<file path="config.mk">
export PLATFORM = ihp-sg13g2
export DESIGN_NAME = pc_sequencer_flat
export DESIGN_NICKNAME = d
export VERILOG_FILES = /design/src/rtl/cpu19_pkg.sv /design/src/rtl/pc_sequencer_if.sv /design/src/rtl/pc_sequencer_ret_stack.sv /design/src/rtl/pc_sequencer.sv /design/src/flat_wrapper.sv
export SDC_FILE = /design/constraint.sdc
export NUM_CORES = 1
export LEC_CHECK = 0
export ABC_CLOCK_PERIOD_IN_PS = 5610
export BUFFER_PORTS_ARGS = -buffer_cell sg13g2_buf_4
export CORE_ASPECT_RATIO = 1.5
export CORE_MARGIN = 24
export CORE_UTILIZATION = 25
export CTS_CLUSTER_SIZE = 6
export DETAILED_ROUTE_END_ITERATION = 16
export PLACE_DENSITY_LB_ADDON = 0.12
export REMOVE_ABC_BUFFERS = 1
export SLEW_MARGIN = 0
export SYNTH_ARGS = -nofsm -noshare
export SYNTH_HDL_FRONTEND = slang
export SYNTH_SLANG_ARGS = --single-unit
</file>
<file path="constraint.sdc">
create_clock -name clk -period 5.61 [get_ports clk]
set_input_delay 0.561 -clock clk [delete_from_list [all_inputs] [get_ports clk]]
set_output_delay 0.561 -clock clk [all_outputs]
set_load 0.02 [all_outputs]
</file>
<file path="src/rtl/cpu19_pkg.sv">
// Shared definitions for the 19-bit CPU family.
// Contents: opcode encodings, opcode field width, immediate field positions,
// sequencer FSM state type and an illegal-opcode helper.
package cpu19_pkg;

  localparam int OPC_W = 5;

  localparam logic [OPC_W-1:0] OP_R    = 5'b00000;
  localparam logic [OPC_W-1:0] OP_I    = 5'b00001;
  localparam logic [OPC_W-1:0] OP_S    = 5'b00010;
  localparam logic [OPC_W-1:0] OP_BEQ  = 5'b00011;
  localparam logic [OPC_W-1:0] OP_BNE  = 5'b00100;
  localparam logic [OPC_W-1:0] OP_JMP  = 5'b00101;
  localparam logic [OPC_W-1:0] OP_CALL = 5'b00110;
  localparam logic [OPC_W-1:0] OP_RET  = 5'b00111;

  // Branch offset (8-bit two's complement) and jump/call target fields
  localparam int IMM8_MSB = 7;
  localparam int IMM8_LSB = 0;
  localparam int JIMM_MSB = 13;
  localparam int JIMM_LSB = 0;

  typedef enum logic [1:0] {
    ST_IDLE  = 2'd0,
    ST_FETCH = 2'd1,
    ST_ISSUE = 2'd2,
    ST_TRAP  = 2'd3
  } state_t;

  function automatic logic op_is_illegal(input logic [OPC_W-1:0] op);
    return (op > OP_RET);
  endfunction

endpackage

</file>
<file path="src/rtl/pc_sequencer_if.sv">
// Bus bundle for the PC sequencer.
// Groups the instruction-memory fetch handshake (imem_req/imem_addr/imem_ack/
// imem_rdata) and the downstream issue handshake (instr_valid/instr/pc_out/
// core_ready) plus the branch-compare input br_eq.
//   master : the sequencer side
//   slave  : instruction memory + datapath side
interface pc_sequencer_if #(
  parameter int PC_W    = 14,
  parameter int INSTR_W = 19
) ();

  logic               imem_req;
  logic [PC_W-1:0]    imem_addr;
  logic               imem_ack;
  logic [INSTR_W-1:0] imem_rdata;
  logic               instr_valid;
  logic [INSTR_W-1:0] instr;
  logic [PC_W-1:0]    pc_out;
  logic               core_ready;
  logic               br_eq;

  modport master (
    output imem_req, imem_addr, instr_valid, instr, pc_out,
    input  imem_ack, imem_rdata, core_ready, br_eq
  );

  modport slave (
    input  imem_req, imem_addr, instr_valid, instr, pc_out,
    output imem_ack, imem_rdata, core_ready, br_eq
  );

endinterface

</file>
<file path="src/rtl/pc_sequencer_ret_stack.sv">
// ret_stack: hardware return-address LIFO for the PC sequencer.
// Ports:
//   clk, rst (async, active-low)
//   push/din  : push a return address (ignored when full)
//   pop       : discard the top entry (ignored when empty)
//   top       : current top-of-stack, valid when !empty
//   count     : number of stored entries
//   full/empty: status flags
// push and pop are never asserted in the same cycle.
module ret_stack #(
  parameter int PC_W        = 14,
  parameter int STACK_DEPTH = 8
) (
  input  logic                               clk,
  input  logic                               rst,
  input  logic                               push,
  input  logic                               pop,
  input  logic [PC_W-1:0]                    din,
  output logic [PC_W-1:0]                    top,
  output logic [$clog2(STACK_DEPTH+1)-1:0]   count,
  output logic                               full,
  output logic                               empty
);

  localparam int CW = $clog2(STACK_DEPTH+1);
  localparam int AW = $clog2(STACK_DEPTH);

  logic [PC_W-1:0] mem [0:STACK_DEPTH-1];
  logic [CW-1:0]   count_reg;
  logic [PC_W-1:0] top_reg;
  logic [CW-1:0]   below_idx;

  // Index of the entry that becomes the new top after a pop
  assign below_idx = count_reg - CW'(2);

  assign full  = (count_reg == CW'(STACK_DEPTH));
  assign empty = (count_reg == '0);
  assign count = count_reg;
  assign top   = top_reg;

  // Storage array: written on push, no reset needed
  always_ff @(posedge clk) begin
    if (push && !full)
      mem[count_reg[AW-1:0]] <= din;
  end

  // The top entry is kept in a register so the sequencer sees it without a
  // read delay; the array itself is only read at the clock edge of a pop.
  always_ff @(posedge clk or negedge rst) begin
    if (!rst) begin
      count_reg <= '0;
      top_reg   <= '0;
    end else if (push && !full) begin
      count_reg <= count_reg + CW'(1);
      top_reg   <= din;
    end else if (pop && !empty) begin
      count_reg <= count_reg - CW'(1);
      top_reg   <= (count_reg >= CW'(2)) ? mem[below_idx[AW-1:0]] : '0;
    end
  end

endmodule

</file>
<file path="src/rtl/pc_sequencer.sv">
// pc_sequencer: multi-cycle program-counter sequencer for the 19-bit CPU.
// Fetches over imem_req/imem_ack, issues over instr_valid/core_ready and
// resolves BEQ/BNE/JMP/CALL/RET internally with a return-address stack.
// Ports:
//   clk         clock, rising edge
//   rst         asynchronous active-low reset
//   bus         pc_sequencer_if.master (fetch + issue handshakes, br_eq)
//   illegal_op  one-cycle pulse after accepting an opcode above RET
//   trap        sticky return-stack overflow/underflow
//   stack_count entries currently in the return stack
module pc_sequencer
  import cpu19_pkg::*;
#(
  parameter int INSTR_W     = 19,
  parameter int PC_W        = 14,
  parameter int STACK_DEPTH = 8,
  parameter int RESET_PC    = 0
) (
  input  logic                              clk,
  input  logic                              rst,
  pc_sequencer_if.master                    bus,
  output logic                              illegal_op,
  output logic                              trap,
  output logic [$clog2(STACK_DEPTH+1)-1:0]  stack_count
);

  state_t             state_reg;
  logic [PC_W-1:0]    pc_reg;
  logic [INSTR_W-1:0] instr_reg;
  logic               imem_req_reg;
  logic [PC_W-1:0]    imem_addr_reg;
  logic               instr_valid_reg;
  logic [PC_W-1:0]    pc_out_reg;
  logic               illegal_reg;
  logic               trap_reg;

  logic [OPC_W-1:0]   opcode;
  logic [PC_W-1:0]    pc_plus1;
  logic [PC_W-1:0]    br_off;
  logic [PC_W-1:0]    jump_target;
  logic [PC_W-1:0]    pc_next;
  logic [PC_W-1:0]    stk_top;
  logic               stk_full;
  logic               stk_empty;
  logic               accept;
  logic               stk_push;
  logic               stk_pop;
  logic               stack_fault;

  assign opcode      = instr_reg[INSTR_W-1 -: OPC_W];
  assign pc_plus1    = pc_reg + PC_W'(1);
  // Sign-extend the 8-bit offset to PC width; sums then wrap naturally
  assign br_off      = PC_W'($signed(instr_reg[IMM8_MSB:IMM8_LSB]));
  assign jump_target = PC_W'(instr_reg[JIMM_MSB:JIMM_LSB]);
  assign accept      = (state_reg == ST_ISSUE) && bus.core_ready;

  always_comb begin
    pc_next     = pc_plus1;
    stk_push    = 1'b0;
    stk_pop     = 1'b0;
    stack_fault = 1'b0;
    case (opcode)
      OP_BEQ:  pc_next = bus.br_eq  ? pc_plus1 + br_off : pc_plus1;
      OP_BNE:  pc_next = !bus.br_eq ? pc_plus1 + br_off : pc_plus1;
      OP_JMP:  pc_next = jump_target;
      OP_CALL: begin
        pc_next     = jump_target;
        stk_push    = accept && !stk_full;
        stack_fault = accept && stk_full;
      end
      OP_RET: begin
        pc_next     = stk_top;
        stk_pop     = accept && !stk_empty;
        stack_fault = accept && stk_empty;
      end
      default: pc_next = pc_plus1;
    endcase
  end

  ret_stack #(
    .PC_W        (PC_W),
    .STACK_DEPTH (STACK_DEPTH)
  ) u_ret_stack (
    .clk   (clk),
    .rst   (rst),
    .push  (stk_push),
    .pop   (stk_pop),
    .din   (pc_plus1),
    .top   (stk_top),
    .count (stack_count),
    .full  (stk_full),
    .empty (stk_empty)
  );

  always_ff @(posedge clk or negedge rst) begin
    if (!rst) begin
      state_reg       <= ST_IDLE;
      pc_reg          <= PC_W'(RESET_PC);
      instr_reg       <= '0;
      imem_req_reg    <= 1'b0;
      imem_addr_reg   <= '0;
      instr_valid_reg <= 1'b0;
      pc_out_reg      <= '0;
      illegal_reg     <= 1'b0;
      trap_reg        <= 1'b0;
    end else begin
      illegal_reg <= 1'b0;
      case (state_reg)
        ST_IDLE: begin
          state_reg     <= ST_FETCH;
          imem_req_reg  <= 1'b1;
          imem_addr_reg <= pc_reg;
        end
        ST_FETCH: begin
          if (bus.imem_ack) begin
            instr_reg       <= bus.imem_rdata;
            imem_req_reg    <= 1'b0;
            imem_addr_reg   <= '0;
            instr_valid_reg <= 1'b1;
            pc_out_reg      <= pc_reg;
            state_reg       <= ST_ISSUE;
          end
        end
        ST_ISSUE: begin
          if (bus.core_ready) begin
            instr_valid_reg <= 1'b0;
            pc_out_reg      <= '0;
            if (stack_fault) begin
              // PC and stack stay as they were; only reset leaves TRAP
              trap_reg  <= 1'b1;
              state_reg <= ST_TRAP;
            end else begin
              pc_reg        <= pc_next;
              imem_req_reg  <= 1'b1;
              imem_addr_reg <= pc_next;
              illegal_reg   <= op_is_illegal(opcode);
              state_reg     <= ST_FETCH;
            end
          end
        end
        ST_TRAP: begin
          imem_req_reg    <= 1'b0;
          instr_valid_reg <= 1'b0;
        end
        default: state_reg <= ST_IDLE;
      endcase
    end
  end

  assign bus.imem_req    = imem_req_reg;
  assign bus.imem_addr   = imem_addr_reg;
  assign bus.instr_valid = instr_valid_reg;
  assign bus.instr       = instr_reg;
  assign bus.pc_out      = pc_out_reg;
  assign illegal_op      = illegal_reg;
  assign trap            = trap_reg;

endmodule
</file>
<file path="src/flat_wrapper.sv">
// flat-port wrapper written by rule: the top's interface ports become plain ports
module pc_sequencer_flat import cpu19_pkg::*;
#(
  parameter int INSTR_W     = 19,
  parameter int PC_W        = 14,
  parameter int STACK_DEPTH = 8,
  parameter int RESET_PC    = 0
)
  (clk, rst, illegal_op, trap, stack_count, bus_imem_req, bus_imem_addr, bus_instr_valid, bus_instr, bus_pc_out, bus_imem_ack, bus_imem_rdata, bus_core_ready, bus_br_eq);
  pc_sequencer_if #(.PC_W(PC_W), .INSTR_W(INSTR_W)) bus_i ();
  input  logic clk;
  input  logic rst;
  output logic illegal_op;
  output logic trap;
  output logic [$clog2(STACK_DEPTH+1)-1:0] stack_count;
  output wire logic [$bits(bus_i.imem_req)-1:0] bus_imem_req;
  output wire logic [$bits(bus_i.imem_addr)-1:0] bus_imem_addr;
  output wire logic [$bits(bus_i.instr_valid)-1:0] bus_instr_valid;
  output wire logic [$bits(bus_i.instr)-1:0] bus_instr;
  output wire logic [$bits(bus_i.pc_out)-1:0] bus_pc_out;
  input wire logic [$bits(bus_i.imem_ack)-1:0] bus_imem_ack;
  input wire logic [$bits(bus_i.imem_rdata)-1:0] bus_imem_rdata;
  input wire logic [$bits(bus_i.core_ready)-1:0] bus_core_ready;
  input wire logic [$bits(bus_i.br_eq)-1:0] bus_br_eq;
  assign bus_imem_req = bus_i.imem_req;
  assign bus_imem_addr = bus_i.imem_addr;
  assign bus_instr_valid = bus_i.instr_valid;
  assign bus_instr = bus_i.instr;
  assign bus_pc_out = bus_i.pc_out;
  assign bus_i.imem_ack = bus_imem_ack;
  assign bus_i.imem_rdata = bus_imem_rdata;
  assign bus_i.core_ready = bus_core_ready;
  assign bus_i.br_eq = bus_br_eq;
  pc_sequencer #(.INSTR_W(INSTR_W), .PC_W(PC_W), .STACK_DEPTH(STACK_DEPTH), .RESET_PC(RESET_PC)) u_core (.clk(clk), .rst(rst), .bus(bus_i), .illegal_op(illegal_op), .trap(trap), .stack_count(stack_count));
endmodule
</file>
; ---- After elaboration in Yosys (flattened, before gate mapping)
; Memory sizes are Yosys's and may differ from the RTL's.
; Index checks and enable logic that the tools add are counted.
[word_totals]
output_inout_bits = 55
memories = 1
regBits = 85
wordCells = 90
mem_bits_rw = 112
[memory_table]
columns = name, depth, width, read_ports, rd_clocked_by_memory_dff, write_ports, line
row1 = u_core.u_ret_stack.mem, 8, 14, 1, 0, 1, pc_sequencer_ret_stack.sv:28  ; logic [PC_W-1:0] mem [0:STACK_DEPTH-1];
[op_classes]
n_addsub = 5
eq_ne = 12
n_lt_le_gt_ge = 2
bitwise = 1
reduce_logical = 24
muxes = 34
[op_table]
columns = operator, n
row1 = 14-bit 2-to-1 mux, 10
row2 = 14-bit case mux with 4 select lines, 1
row3 = 14-bit case mux with 3 select lines, 1
row4 = 14-bit case mux with 2 select lines, 1
row5 = "5-bit by 3-bit equality test with 1-bit output, second input constant", 4
row6 = 3-bit AND reduction, 6
row7 = "14-bit by 1-bit adder with 14-bit output, second input constant", 1
row8 = 14-bit adder, 1
row9 = 1-bit 2-to-1 mux, 12
row10 = 4-bit 2-to-1 mux, 2
row11 = 1-bit logical AND, 7
row12 = 2-bit 2-to-1 mux, 3
row13 = "2-bit != test, second input constant", 3
row14 = 2-bit case mux with 3 select lines, 1
row15 = 3-bit nonzero test, 2
row16 = "5-bit by 2-bit equality test with 1-bit output, second input constant", 1
row17 = "5-bit by 3-bit > comparator with 1-bit output, second input constant", 1
row18 = "4-bit by 1-bit adder with 4-bit output, second input constant", 1
row19 = "2-bit equality test, second input constant", 2
row20 = "4-bit equality test, second input constant", 1
row21 = "4-bit by 2-bit greater-or-equal comparator with 1-bit output, second input constant", 1
row22 = 4-bit zero test, 1
row23 = 1-bit case mux with 4 select lines, 1
row24 = 4-bit AND reduction, 1
row25 = other kinds (11), 13

; ---- Longest topological paths before layout
[logic_depth]
ltp_word = 7
depth_mapped = 14
ltp_nobuf = 9

; ---- By module
; From an unflattened synthesis, not the netlist that was laid out.
[unflattened]
hier_cells = 1059
area_unflattened_um2 = 19772.9
[by_module_without_submodules]
columns = mod, cells_per_inst, seq_area_each_um2, n_inst, area_per_inst_um2
row1 = ret_stack, 528, 6368.5, 1, 11891.2
row2 = pc_sequencer, 531, 3282.2, 1, 7881.8

; ---- Least setup slack after synthesis
; Ideal clock, no wire load.
[synth_timing]
path_type = register to register
start = register u_core.pc_reg[2]
end = register u_core.pc_reg[13]
t_arrival_ps = 1745
stages_incl_launch_ff = 14
synth_period_minus_slack_ps = 1864
path_buffers = 4
setup_time_ps = 119
required_time_ps = 5491
setup_slack_ps = 3746
path_cell_list = dfrbpq_1 > buf_16 > and3_2 > buf_8 > or4_1 > o21ai_1 > nand4_1 > buf_4 > a221oi_1 > buf_2 > mux2_1 > mux2_1 > a21oi_1 > a21o_1
[synth_via]
elab_chain_len = 4
elab_cells_between_ends = 5
[synth_lines]
columns = item, line
row1 = "start, declared", pc_sequencer.sv:28  ; logic [PC_W-1:0] pc_reg;
row2 = "start signal, assigned", pc_sequencer.sv:98  ; pc_reg <= PC_W'(RESET_PC);
row3 = "start signal, assigned", pc_sequencer.sv:133  ; pc_reg <= pc_next;
row4 = 14-bit by 1-bit adder with 14-bit output *, pc_sequencer.sv:51  ; assign pc_plus1 = pc_reg + PC_W'(1);
row5 = 14-bit adder, "pc_sequencer.sv:63, pc_sequencer.sv:64"
row6 = "14-bit 2-to-1 mux, on equally long branches", "pc_sequencer.sv:63, pc_sequencer.sv:64"
row7 = 14-bit case mux with 4 select lines *, pc_sequencer.sv:62  ; case (opcode)
; Mark *: on every way between the ends. The rest lies on a longest branch, timed or not.
; A chain may end at the register's enable or synchronous reset.

; ---- Final worst setup path
[layout_timing]
start = register u_core.pc_reg[0]
end = register u_core.pc_reg[11]
; Same word-level chain as after synthesis.

==> reports/results.ini <==
[clocking]
cts.clk_slew.worst_paths_ns=0.02
cts_hold_buffers=0
numCtsBuffers=49
clkLatencyLatePin_ns=0.30
cts_sinks=197
clock_path_buffers=3
cts_tree=done
cts_root_buf=buf_16
cts_setup_buffers=0
htreeDepth=5
post_cts_resized=0

[grt]
grt_pass1_wl_mm=67.4
grtUsageTotal_pct=5.97
grt_start_max_net_pins=17
antenna_found_initial=0
overflow=0
grt_pass1_vias=8479

[timing]
setup_violations=0
finalClockSkew_ns=0.00779
drv_fanout=1
finalHoldViolations=0
tightestPinTransition_ns=0.716
period_minus_slack_ns=2.75
timing.hold.ws_ns=0.281
slew-limit-headroom_pct=71.4
finalCritPeriodShare_pct=49.0
rsz0062_at_grt=false
finalWorstSetupSlack_ns=2.86
timing.setup.tns_ns=0
slew_violations=0
max_freq_ghz=0.364

[synthesis]
synthMuxAreaShare_pct=6.45
synth_cell_types=37
synth_compound_area_share_pct=17.8
synthFlopType=dfrbpq_1
ys_seq_area_share_pct=52.2
synth-seq-cells=197
synth_xor_area_share_pct=2.35
netlist_area_um2=18500
synth_comb_area_leader=compound AO/OA/AOI/OAI gates
synthSimpleGateAreaFrac_pct=13.7
yosysWarningCount=1
avgSynthCellArea_um2=17.2
synthCells=1078

[route]
vias=8465
wl_metal3_mm=18.4
routed_wl_mm=46.1
route.detailed.drc=0
dr_wl_metal4_mm=1.53
wl_per_cell_um=35.0
detail_route.iter0.violations=407
ant_nets=0
wl_metal2_mm=26.2
drt-pass1-iter-count=5
routed_via_density=6.41

[die]
ios=79
die-area_um2=103000
coreArea_um2=72900
core.rowCount=87
die_h_um=381
taps=0
start_util_pct=25.4
die_x_um=270

[cells_and_area]
regArea_um2=9650
finalNonFillerCells=1320
multi_input_area_um2=7450
finalInstanceArea_um2=22300
final_nets=1341
utilization_pct=30.6
largest_reg_flops=112
antenna_cells=0
syn_to_final_growth_pct=20.7
drive_gt1_share_pct=10.2
num-fill-cells=4834

[hold_path]
hold_class=flop to flop
min-delay-start=u_core.u_ret_stack.mem[4][5]$_DFFE_PP_
worstHoldPathCells=2
min_to=u_core.u_ret_stack.mem[4][5]$_DFFE_PP_

[power_and_ir_drop]
pwr_density_cell_nw_per_um2=258
leakage_nw=3280
ir_drop_uv=3630
finalPower_mw=5.75

[worst_setup_path]
r2r-end=u_core.pc_reg[11]$_DFFE_PN0P_
critical_path_class=flop to flop
r2r_start=u_core.pc_reg[0]$_DFFE_PN0P_
crit_path_end_kind=flop
critPathArrivalTime_ns=2.90
setup.worst_path.start_class=flop
r2r_cells=9
cp.required_ns=5.76
rrSetupSlack_ns=2.86
critPathMaxFanout=8

[placement]
place_inst=1266
dp_hpwl_mm=36.5
pre_cts_slack_ns=2.93
io_buffers=78
placedInstanceArea_um2=20100
gp_congestion=0.507

[run_status]
violations=fanout limit
status=finished, violations left

[flow_run]
drv_cap=0

==> cells in the final DEF, fill, tap and decap left out, drive strengths merged, types with 8 or more instances in the layout <==
cell	count
nand2	138
a21oi	49
nand3	15
tiehi	112
nor4	8
inv	54
xnor2	23
nor2	80
a21o	10
a22oi	78
o21ai	165
mux4	8
and2	9
and3	8
a221oi	26
dfrbpq	197
nand2b	14
buf	234
mux2	49
nor3	10
==> routing by layer <==
layer / part of all wire, % / global-route usage [%]
Metal5: 0.011 / 0
Metal4: 3.3 / 0.147
Metal3: 40 / 8.50
Metal2: 57 / 16.1
==> kinds of logic after synthesis <==
logic type | after synthesis
other cells | 1
buf+inv | 157
compound gates | 328
xor+xnor | 30
simple gates | 308
mux | 57
flops | 197
==> worst max-delay path, stage by stage (launching register included) <==
cell      delay (ns)
dfrbpq_1        0.26
nand3_1         0.41
a22oi_1         0.17
a21o_1          0.12
nand4_1         0.32
a221oi_1        0.69
or3_1           0.25
o21ai_1         0.10
or2_1           0.14
a221oi_1        0.14
==> synth_stat cells (all sizes together), types with 5 or more instances <==
cell,number,share of area (%)
nand3,15,0.74
a21oi,49,2.4
mux2,49,4.8
nand2,138,5.4
dfrbpq,197,52
nor3,10,0.49
nand2b,14,0.72
a221oi,26,2.0
xor2,7,0.55
mux4,8,1.6
and3,8,0.55
o21ai,165,8.1
inv,49,1.5
nor4,8,0.53
a22oi,78,4.6
nand4,7,0.41
nor2,80,3.1
or2,5,0.25
a21o,10,0.69
and2,9,0.44
xnor2,23,1.8
buf,108,6.1
==> how the worst max path moves through the flow <==
stage / depth (start not counted) / end / from
after global routing: 9 / u_core.pc_reg[11]$_DFFE_PN0P_ / u_core.pc_reg[0]$_DFFE_PN0P_
after floorplan: 6 / u_core.u_ret_stack.count[3]$_DFFE_PN0P_ / u_core.u_ret_stack.count[0]$_DFFE_PN0P_
after CTS: 9 / u_core.pc_reg[7]$_DFFE_PN0P_ / u_core.pc_reg[0]$_DFFE_PN0P_
after detailed placement: 9 / u_core.pc_reg[11]$_DFFE_PN0P_ / u_core.pc_reg[0]$_DFFE_PN0P_
after global placement: 10 / u_core.pc_reg[9]$_DFFE_PN0P_ / u_core.pc_reg[2]$_DFFE_PN0P_
final: 9 / u_core.pc_reg[11]$_DFFE_PN0P_ / u_core.pc_reg[0]$_DFFE_PN0P_
==> cell type report <==
class | instances | area share, %
clock buffers | 49 | 9.95
clock inverters | 5 | 0.122
inverters | 49 | 1.21
multi-input cells | 723 | 33.3
flip-flops and latches | 197 | 43.2
tie cells | 112 | 3.64
repair buffers | 185 | 8.54
==> where the power goes <==
group	internal [mW]	total [mW]	switching, mW
logic	0.578	1.48	0.900
clock network	1.27	1.79	0.519
registers	2.29	2.49	0.199
No activity file was read; power rests on OpenSTA's default activity.
